**config.mk**
```make
export PLATFORM = ihp-sg13g2
export DESIGN_NAME = alu_sweep_driver
export DESIGN_NICKNAME = d
export VERILOG_FILES = /design/src/rtl/alu_sweep_driver.sv
export SDC_FILE = /design/constraint.sdc
export NUM_CORES = 1
export LEC_CHECK = 0
export ABC_CLOCK_PERIOD_IN_PS = 1250
export BUFFER_PORTS_ARGS = -buffer_cell sg13g2_buf_1
export CORE_AREA = 24 24 124 127
export CTS_BUF_LIST = sg13g2_buf_4 sg13g2_buf_8
export DETAILED_ROUTE_END_ITERATION = 16
export DIE_AREA = 0 0 148 151
export PLACE_DENSITY_LB_ADDON = 0.25
export SYNTH_ARGS = -nofsm -noshare
export SYNTH_HDL_FRONTEND = slang
export SYNTH_SLANG_ARGS = --single-unit
```
**constraint.sdc**
```tcl
create_clock -name clk -period 1.25 [get_ports clk]
set_clock_uncertainty 0.2 [all_clocks]
set_input_delay 0.0625 -clock clk [delete_from_list [all_inputs] [get_ports clk]]
set_output_delay 0.0625 -clock clk [all_outputs]
set_load 0.01 [all_outputs]
```
**src/rtl/alu_sweep_driver.sv**
```systemverilog
// ---------------------------------------------------------------------------
// alu_sweep_driver
//
// Stimulus-and-capture engine for the registered ALU timing harness. On start
// it walks every opcode (outer loop), every A operand (middle loop) and every
// B operand (inner loop). Each vector is held for LAT+2 cycles. The harness
// result and flags are then sampled and folded into a 16-bit MISR, so the
// whole sweep reduces to a single signature word.
//
// Parameters:
//   N     operand/result width, 1..12
//   NOPS  number of opcodes swept (sel = 0..NOPS-1), 1..16
//   LAT   extra wait cycles between issue and capture, 0..15
//
// Ports:
//   clk          system clock, all state on rising edge
//   rst          asynchronous active-low reset
//   start        level request, sampled only while idle
//   a_out/b_out  operands to the harness (N bits)
//   sel_out      opcode to the harness (4 bits)
//   res_in       harness result (N bits)
//   z_in, o_in, ca_in, neg_in   harness flags
//   busy         high while a vector is being issued, waited on or captured
//   done         one-cycle pulse when the sweep completes
//   sig          MISR signature (16 bits)
//   vec_cnt      vectors captured since the last start (2N+4 bits)
//
// Optional feature (macro ALU_DRV_CYCLE_CNT_EN):
//   adds cyc_cnt (32 bits). It counts the busy cycles of the current sweep,
//   saturates at all-ones and is cleared by reset and by start.
// ---------------------------------------------------------------------------
module alu_sweep_driver #(
  parameter int N    = 5,
  parameter int NOPS = 10,
  parameter int LAT  = 1
) (
  input  logic           clk,
  input  logic           rst,
  input  logic           start,
  output logic [N-1:0]   a_out,
  output logic [N-1:0]   b_out,
  output logic [3:0]     sel_out,
  input  logic [N-1:0]   res_in,
  input  logic           z_in,
  input  logic           o_in,
  input  logic           ca_in,
  input  logic           neg_in,
  output logic           busy,
  output logic           done,
  output logic [15:0]    sig,
  output logic [2*N+3:0] vec_cnt
`ifdef ALU_DRV_CYCLE_CNT_EN
  ,
  output logic [31:0]    cyc_cnt
`endif
);

  localparam logic [2:0] S_IDLE    = 3'd0;
  localparam logic [2:0] S_ISSUE   = 3'd1;
  localparam logic [2:0] S_WAIT    = 3'd2;
  localparam logic [2:0] S_CAPTURE = 3'd3;
  localparam logic [2:0] S_DONE    = 3'd4;

  localparam logic [N-1:0] OPD_MAX  = '1;
  localparam logic [3:0]   SEL_MAX  = 4'(NOPS - 1);
  localparam bit           HAS_WAIT = (LAT > 0);
  // Wait counter preload; WAIT leaves when it reaches zero, giving LAT cycles.
  localparam logic [3:0]   WAIT_LOAD = HAS_WAIT ? 4'(LAT - 1) : 4'd0;

  logic [2:0]   state_q;
  logic [2:0]   state_d;
  logic [3:0]   wait_q;
  logic         last_vec;
  logic [N-1:0] a_nxt;
  logic [N-1:0] b_nxt;
  logic [3:0]   sel_nxt;
  logic [15:0]  fold_in;
  logic         misr_fb;

  assign last_vec = (a_out == OPD_MAX) && (b_out == OPD_MAX) && (sel_out == SEL_MAX);
  assign misr_fb  = sig[15] ^ sig[13] ^ sig[12] ^ sig[10];

  // Captured word {neg, ca, o, z, res}, zero-extended to the MISR width.
  always_comb begin
    // NOTE: every always_comb output gets a default first so that no path
    // leaves it unassigned; otherwise synthesis infers a latch.
    fold_in        = '0;
    fold_in[N+3:0] = {neg_in, ca_in, o_in, z_in, res_in};
  end

  // Next vector: b is the fastest digit, then a, then sel; each wraps at
  // its own maximum and carries into the next.
  always_comb begin
    a_nxt   = a_out;
    b_nxt   = b_out;
    sel_nxt = sel_out;
    if (b_out == OPD_MAX) begin
      b_nxt = '0;
      if (a_out == OPD_MAX) begin
        a_nxt   = '0;
        sel_nxt = (sel_out == SEL_MAX) ? 4'd0 : sel_out + 4'd1;
      end else begin
        a_nxt = a_out + 1'b1;
      end
    end else begin
      b_nxt = b_out + 1'b1;
    end
  end

  always_comb begin
    state_d = state_q;
    case (state_q)
      S_IDLE:    if (start) state_d = S_ISSUE;
      S_ISSUE:   state_d = HAS_WAIT ? S_WAIT : S_CAPTURE;
      S_WAIT:    if (wait_q == 4'd0) state_d = S_CAPTURE;
      S_CAPTURE: state_d = last_vec ? S_DONE : S_ISSUE;
      S_DONE:    state_d = S_IDLE;
      default:   state_d = S_IDLE;
    endcase
  end

  // busy and done are decoded from the next state and registered, so they
  // line up with the state they describe without a combinational output path.
  always_ff @(posedge clk or negedge rst) begin
    if (!rst) begin
      state_q <= S_IDLE;
      wait_q  <= 4'd0;
      a_out   <= '0;
      b_out   <= '0;
      sel_out <= 4'd0;
      busy    <= 1'b0;
      done    <= 1'b0;
      sig     <= 16'd0;
      vec_cnt <= '0;
    end else begin
      // NOTE: sequential state uses non-blocking assignments so every flop
      // samples the pre-edge values, independent of statement order.
      state_q <= state_d;
      busy    <= (state_d == S_ISSUE) || (state_d == S_WAIT) || (state_d == S_CAPTURE);
      done    <= (state_d == S_DONE);
      case (state_q)
        S_IDLE: begin
          if (start) begin
            sig     <= 16'd0;
            vec_cnt <= '0;
            a_out   <= '0;
            b_out   <= '0;
            sel_out <= 4'd0;
          end
        end
        S_ISSUE: begin
          wait_q <= WAIT_LOAD;
        end
        S_WAIT: begin
          if (wait_q != 4'd0) wait_q <= wait_q - 4'd1;
        end
        S_CAPTURE: begin
          sig     <= {sig[14:0], misr_fb} ^ fold_in;
          vec_cnt <= vec_cnt + 1'b1;
          // The final vector stays on the outputs after the sweep ends.
          if (!last_vec) begin
            a_out   <= a_nxt;
            b_out   <= b_nxt;
            sel_out <= sel_nxt;
          end
        end
        default: ;
      endcase
    end
  end

`ifdef ALU_DRV_CYCLE_CNT_EN
  always_ff @(posedge clk or negedge rst) begin
    if (!rst) begin
      cyc_cnt <= 32'd0;
    end else if ((state_q == S_IDLE) && start) begin
      cyc_cnt <= 32'd0;
    end else if (busy && (cyc_cnt != 32'hFFFF_FFFF)) begin
      cyc_cnt <= cyc_cnt + 32'd1;
    end
  end
`endif

endmodule

```
Yosys cells after proc, flatten, opt, wreduce, memory -nomap -nowiden
Cells that the tools add are included.
{ "classes": {"muxes": 24, "eq_ne": 15, "reduce_logical": 14, "bitwise": 4, "n_addsub": 5} }
{ "op_table": {"columns": ["op", "n"], "rows": [
  ["$pmux W16 S2", 1],
  ["$mux W5", 6],
  ["$pmux W14 S2", 1],
  ["$mux W4", 6],
  ["$pmux W5 S2", 2],
  ["$mux W16", 1],
  ["$pmux W4 S2", 2],
  ["$xor A16 B9 Y16", 1],
  ["$add A14 B1 Y14 const B", 1],
  ["$mux W14", 1],
  ["$eq A3 B2 Y1 const B", 4],
  ["$pmux W3 S4", 1],
  ["$add A5 B1 Y5 const B", 2],
  ["$eq A5 B5 Y1 const B", 2],
  ["$ne A2 B2 Y1 const B", 5],
  ["$mux W3", 3],
  ["$eq A3 B1 Y1 const B", 2],
  ["$reduce_and A5 Y1", 1],
  ["$add A4 B1 Y4 const B", 1],
  ["$eq A4 B4 Y1 const B", 1],
  ["$logic_not A4 Y1", 1],
  ["$reduce_and A2 Y1", 2],
  ["$reduce_and A4 Y1", 1],
  ["$reduce_bool A2 Y1", 2],
  ["8 further kinds", 12]
]} }
{ "word_totals": {"inputBits": 12, "ff_bits": 53, "out_inout_bits": 46, "elab_cells": 71} }

Depth between registers and ports, before layout
Gate-level depths: netlist (run 1).
{ "depth": {"word_depth": 8, "mapped_depth": 7, "mapped_depth_nobuf": 4} }

Least setup slack after synthesis (run 1)
No wires, ideal clock.
{ "synth_path": {"path_type": "reg2reg", "from": "reg, netlist name done", "to": "reg sel_out[2]", "synth_period_minus_slack_ns": 1.333, "setup_ns": 0.118, "path_stages_with_launch": 7, "required_time_ns": 0.932, "arrival_time_ns": 1.015, "slack_ns": -0.083, "path_buffers": 2, "path_cell_list": "dfrbpq_1 > buf_8 > nand3b_1 > buf_4 > nor4_2 > nand4_1 > mux2_1"} }
{ "synth_rtl": {"columns": ["item", "line_no", "rtl"], "rows": [
  ["end signal: assignment", "164", "sel_out <= sel_nxt;"],
  ["end: declaration", "42", "output logic [3:0] sel_out,"]
]} }

Final worst setup path (run 1)
{ "layout_path": {"from": "reg state_q[0]", "to": "reg sel_out[2]"} }
{ "layout_between": {"elab_chain_cells": 3, "elab_cells_between_ends": 9, "classes_between": "5 x eq/ne; 1 x mux; 3 x reduce/logical"} }
{ "layout_rtl": {"columns": ["item", "line_no", "rtl"], "rows": [
  ["start: declaration", "70", "logic [2:0] state_q;"],
  ["start signal: assignment", "138", "state_q <= state_d;"],
  ["$eq A3 B2 Y1 or $logic_not A3 Y1 (tied branches)", "141", "case (state_q)"],
  ["$ne A2 B2 Y1 (no line) or $reduce_bool A2 Y1 (tied branches)", null, null],
  ["$reduce_and A5 Y1 (no line)", null, null]
]} }
Parallel ways exist; a longest one is shown, timed or not.
A chain may end at the register's enable or synchronous reset.

==> summary.md, run 1 <==
| Metric | Value |
|---|---|
| WL Metal4 | `slightly below 200 um` |
| Final hold vios | `0` |
| Max-fanout violation count | `0` |
| Synth area leader | `dfrbpq_1` |
| GRT Residual Overflow | `0` |
| Worst hold slack | `approximately 0.021 ns` |
| Leak | `255.6 nW` |
| Clk pwr share | `17.0%` |
| Final GP Congestion | `about 0.5` |
| VDD IR max | `between 6 and 7 mV` |
| Post-Syn Nets | `~310` |
| Routed length on Metal2 | `approximately 5700 um` |
| Sw power | `0.0008186 W` |
| Dpl cells | `413` |
| Vias in the first global route | `approximately 2,600` |
| Internal power | `about 0.0031 W` |
| Yosys Warn Count | `1` |
| Total CTS buffers | `9` |
| Comb power frac | `around 15%` |
| Worst Path Required | `about 1.2 ns` |
| Violated checks | `setup timing` |
| # setup viols final | `6` |
| H-tree Lvls | `3` |
| N_taps | `0` |
| Final period util | `104.0%` |
| Core footprint | `slightly below 0.01 mm2` |
| Kind of critical path | `reg -> reg` |
| Total Power | `just under 0.004 W` |
| Critical path arrival | `approximately 1.2 ns` |
| Switching Share | `about a fifth` |
| Share of layout cells above drive strength 1 | `a little over an eighth` |
| Post-detail-place hpwl | `around 7800 um` |
| Seq pwr share | `between 60% and 70%` |
| Outcome | `finished, violations left` |
| Vias | `2,553` |
| Max_slew headroom | `90.28%` |
| Clk Latency, worst-skew pair | `~0.23 ns` |
| Post-DRT Antenna Nets | `0` |
| Pre-Repair DR Iteration Count | `4` |
| Post-Layout Cell Count | `between 400 and 500` |
| Antenna cells | `0` |
| Row count | `26` |
| RSZ-0062 raised after global routing | `yes` |
| Nets | `456` |
| Fin util | `between 60% and 70%` |
| Tmin final | `1.301 ns` |
| Die width | `between 100 and 150 um` |
| Final WS setup | `-0.05050 ns` |
| Post-synth top area share | `about half` |
| Io pins | `58` |
| Wire length per cell | `22.95 um` |
| Die height | `151 um` |
| Avg Cell Area, Syn | `16.52 um2` |
| Pwr/cell area | `slightly above 600 mW/mm2` |
| TNS Setup | `-0.1199 ns` |
| Die area | `between 0.02 and 0.025 mm2` |
| Worst Hold Class | `in -> reg` |
| Largest net degree at the start of global routing | `9` |
| Area Growth Syn to Fin | `28.80%` |
| Distinct cells, synth | `29` |
| Crit-path max FO | `4` |
| Largest cells by area after synthesis | `dfrbpq_1, o21ai_1, nand2_1` |
| Fmax | `approximately 0.77 GHz` |
| Max_cap viols | `0` |
| I/O Buffers | `57` |
| R2r setup slk | `-0.05 ns` |
| Slew Limit Fails | `0` |
| Vias per cell | `about 5.7` |
| CTS clk-pin slew, worst paths | `around 0.05 ns` |
| Critical path launch point type | `flop` |
| Post-Synthesis Cells | `around 300` |
| DRT iter0 DRCs | `roughly 150` |
| Final Routed Wirelength | `a little over 10,000 um` |
| Clk root buf | `buf_4` |
| Drt drc | `0` |
| CTS tree | `done` |
| Mapped cell area | `0.004939 mm2` |
| Initial antenna violation count | `0` |
| CP Capture Type | `flop` |
| Initial core utilization | `around 50%` |
| TritonCTS Sinks | `between 50 and 60` |
| Global-route wire length before repair | `about 16,000 um` |
| Seq/Total Area, Yosys | `just over 50%` |
| WL Metal3 | `between 4000 and 5000 um` |
| Clk buf depth | `2` |
| Worst Tran Pin Value | `around 0.24 ns` |
| Seq cells post-synth | `52` |
| Gr usage total | `6.338%` |
layout make-up:
cell class,count,area [um2]
Fill cell,498,3451
Timing Repair Buffer,149,1339
Inverter,16,88.91
Multi-Input combinational cell,216,2206
Sequential cell,52,2558
Clock buffer,9,130.6
Clock inverter,7,38.10
cells in the final DEF, fill, tap and decap left out, types with 4 or more instances in the layout:
master and n:
buf_1 110, dfrbpq_1 46, o21ai_1 43, nand2_1 26
inv_1 22, buf_4 18, nor2_1 16, buf_2 16
nand3_1 15, xnor2_1 12, nand4_1 12, and2_1 11
a21oi_1 10, dlygate4sd3_1 9, mux2_1 7, nand2b_1 6
nand3b_1 6, a22oi_1 6, dfrbpq_2 6, a21o_1 5
nand2_2 5, nor3_1 5, buf_8 5, nor2b_1 4
nor4_1 4, xor2_1 4
stage by stage:
step	setup WS, ns	instance area [um2]
2_1_floorplan	-0.03570	4957
3_3_place_gp	-0.04312	5826
3_5_place_dp	-0.02631	5826
4_1_cts	-0.005248	6158
5_1_grt	-0.1150	6361
6_report	-0.05050	6361
power groups by stage:
stage / sequential, W / clock, W / combinational [W]
floorplan: 0.00272 / 0 / 0.000261
global route: 0.00266 / 0.000747 / 0.000673
global placement: 0.00266 / 0 / 0.000572
finish: 0.00264 / 0.000664 / 0.000588
detailed placement: 0.00267 / 0 / 0.000579
CTS: 0.00264 / 0.000680 / 0.000600
registers in the layout (all words and copies together) (netlist names):
name     flops
sig         16
vec_cnt     14
a_out        5
b_out        5
sel_out      4
wait_q       4
state_q      2
busy         1
done         1
cell usage after synthesis (all sizes together):
library cell  number
a21oi             10
a21o               5
or3                1
nor4               6
nand2b             6
a221oi             1
or2                3
nand3             15
a22oi              6
nor2b              6
and4               3
dfrbpq            52
nor2              17
xor2               4
and3               2
buf               15
nor3               6
nand3b             6
xnor2             12
inv               16
o21ai             43
or4                1
and2              13
mux2               7
nand2             31
nand4             12
critical path, stage by stage, from the launching register on:
cell and delay (ns):
dfrbpq_2 0.21, nand3b_1 0.11, buf_4 0.11, nor4_2 0.14, buf_2 0.12, nand4_1 0.14
mux2_1 0.16
final timing paths:
| kind | from | to | depth (start not counted) |
|---|---|---|---|
| setup / recovery | state_q[0] | sel_out[2] | 6 |
| hold / removal | res_in[0] | sig[0] | 5 |
| setup reg to reg | state_q[0] | sel_out[2] | 6 |
| hold reg to reg | sig[9] | sig[10] | 2 |
| max in group asynchronous | rst | sig[5] | 4 |
| min in group asynchronous | rst | a_out[2] | 2 |
cells by family (layout without fill, tap and decap cells):
| family | Yosys count | in the layout | share of synthesized area [%] |
|---|---|---|---|
| simple gates | 128 | 128 | 23.73 |
| compound gates | 65 | 65 | 12.63 |
| flops | 52 | 52 | 51.58 |
| buf+inv | 31 | 181 | 4.776 |
| xor+xnor | 16 | 16 | 4.703 |
| mux | 7 | 7 | 2.572 |
per-layer routing:
metal / track usage [%] / share of wire, % / vias up
Metal1: - / - / 1378
Metal2: 16.56 / 55 / 1143
Metal3: 9.673 / 43 / 32
Metal4: 0 / 1.9 / 0
Metal5: 0 / 0 / -
repair_timing:
action | in CTS | in global routing
setup buffers | 0 | 11
hold buffers | 9 | 0
hold endpoints to repair | 12 | 0
endpoints found under the setup margin | 15 | 39
pin swaps | 5 | 22
resized for setup | 6 | 28
No activity file was read; power rests on OpenSTA's default activity.
==> inputs of run 2 (changes only) <==
SKIP_CTS_REPAIR_TIMING = 1   (was default)
==> summary.md, run 2 (same netlist as run 1, synthesis figures left out) <==
| Metric | Value |
|---|---|
| Outcome | `completed` |
| Crit-path max FO | `3` |
| Max_slew headroom | `91.03%` |
| Tmin final | `1.236 ns` |
| Nets | `around 460` |
| Clk root buf | `buf_4` |
| CP Capture Type | `flop` |
| Antenna cells | `0` |
| Pwr/cell area | `about 600 mW/mm2` |
| Worst Tran Pin Value | `about 0.22 ns` |
| Initial antenna violation count | `0` |
| R2R cell count | `5` |
| Max_cap viols | `0` |
| Largest net degree at the start of global routing | `9` |
| RSZ-0062 raised after global routing | `yes` |
| Total CTS buffers | `9` |
| Final period util | `about 99%` |
| Largest regs | `sig x16, vec_cnt x14` |
| Final GP Congestion | `a little over 0.5` |
| Initial core utilization | `50.33%` |
| Vias | `~2,600` |
| I/O Buffers | `between 50 and 60` |
| Core footprint | `approximately 0.0098 mm2` |
| Pre-Repair DR Iteration Count | `4` |
| Wire length per cell | `23.04 um` |
| Die area | `0.02235 mm2` |
| Fmax | `slightly above 0.8 GHz` |
| TNS Setup | `0 ns` |
| Worst R2R Start | `b_out[2]` |
| Io pins | `58` |
| Leak | `roughly 260 nW` |
| CP startpoint | `b_out[2]` |
| Share of layout cells above drive strength 1 | `12.28%` |
| Reg-to-reg endpoint | `sel_out[2]` |
| Total Power | `approximately 0.004 W` |
| # setup viols final | `0` |
| Gr usage total | `6.225%` |
| Clk Latency, worst-skew pair | `~0.24 ns` |
| H-tree Lvls | `3` |
| Slew Limit Fails | `0` |
| GRT Residual Overflow | `0` |
| Post-DRT Antenna Nets | `0` |
| Worst Path Required | `between 1 and 1.5 ns` |
| HP Start | `res_in[0]` |
| Global-route wire length before repair | `between 15,000 and 20,000 um` |
| Fillers | `~490` |
| Worst hold endpoint | `sig[0]` |
| Die height | `between 150 and 200 um` |
| CTS clk-pin slew, worst paths | `around 0.050 ns` |
| R2r setup slk | `0.01 ns` |
| Register with the most flip-flops | `sig` |
| N_taps | `0` |
| Hold path cells | `5` |
| WL Metal4 | `roughly 140 um` |
| Final hold vios | `0` |
| Vias per cell | `5.763` |
| Critical path arrival | `between 1 and 1.5 ns` |
| Drt drc | `0` |
| Worst Hold Class | `in -> reg` |
| Area Growth Syn to Fin | `28.91%` |
| Final Routed Wirelength | `approximately 10,000 um` |
| Most common cell after layout, fill and taps aside | `buf_1` |
| VDD IR max | `8.187 mV` |
| WL Metal3 | `around 4400 um` |
| Max reg flops | `16` |
| Max-fanout violation count | `0` |
| Critical path launch point type | `flop` |
| Clk buf depth | `2` |
| DRT iter0 DRCs | `around 160` |
| Post-detail-place hpwl | `approximately 7800 um` |
| CTS tree | `done` |
| Routed length on Metal2 | `5789 um` |
| Die width | `between 100 and 150 um` |
| Row count | `26` |
| Most frequent cells in the layout | `buf_1, o21ai_1, dfrbpq_1` |
| TritonCTS Sinks | `52` |
| Kind of critical path | `reg -> reg` |
| Vias in the first global route | `about 2,600` |
[run 2: cell count changes in the layout (fill, tap and decap cells not counted), sizes merged]
cell	previous run	this run
buf	149	148
[run 2: worst max-delay path by stage]
stage,to,depth (start not counted)
finish,sel_out[2],5
floorplan,sel_out[2],6
global route,state_q[0],5
detailed placement,sel_out[3],4
global placement,sel_out[3],4
CTS,sel_out[3],4
[run 2: area by class of cell]
type / instances / area, um2 / share of cell area, %
flip-flops and latches: 52 / 2564 / 40.27
multi-input cells: 216 / 2195 / 34.48
repair buffers: 148 / 1350 / 21.20
clock buffers: 9 / 130.6 / 2.052
inverters: 16 / 88.91 / 1.396
clock inverters: 7 / 38.10 / 0.5985
[run 2: layer usage]
| metal | share of wire [%] | track usage, % | up-vias |
|---|---|---|---|
| Metal1 | - | - | 1379 |
| Metal2 | 56 | 16.22 | 1158 |
| Metal3 | 42 | 9.531 | 43 |
| Metal4 | 1.4 | 0 | 2 |
| Metal5 | 0.0097 | 0 | - |
[run 2: where the power goes]
| part | internal, W | switching [W] |
|---|---|---|
| Sequential | 0.00252 | 0.000122 |
| Combinational | 0.000272 | 0.000310 |
| Clock | 0.000283 | 0.000377 |
[run 2: worst max-delay path, cell delays in order, from the launching register on]
cell      delay (ns)
dfrbpq_1        0.20
nand3_1         0.14
nor4_2          0.15
buf_1           0.12
nand4_1         0.14
mux2_1          0.17
[run 2: metrics by stage]
stage | utilization (%) | hold WS [ns] | area (um2) | setup WS, ns | instances
2_1_floorplan | - | -0.04049 | 4957 | -0.03570 | 299
3_3_place_gp | 59.38 | 0.07143 | 5826 | -0.04312 | 413
3_5_place_dp | 59.38 | 0.07604 | 5826 | -0.02631 | 413
4_1_cts | 61.09 | -0.1838 | 5995 | -0.03903 | 429
5_1_grt | 64.89 | 0.06024 | 6367 | -0.07884 | 448
6_report | 64.89 | 0.02128 | 6367 | 0.01367 | 448
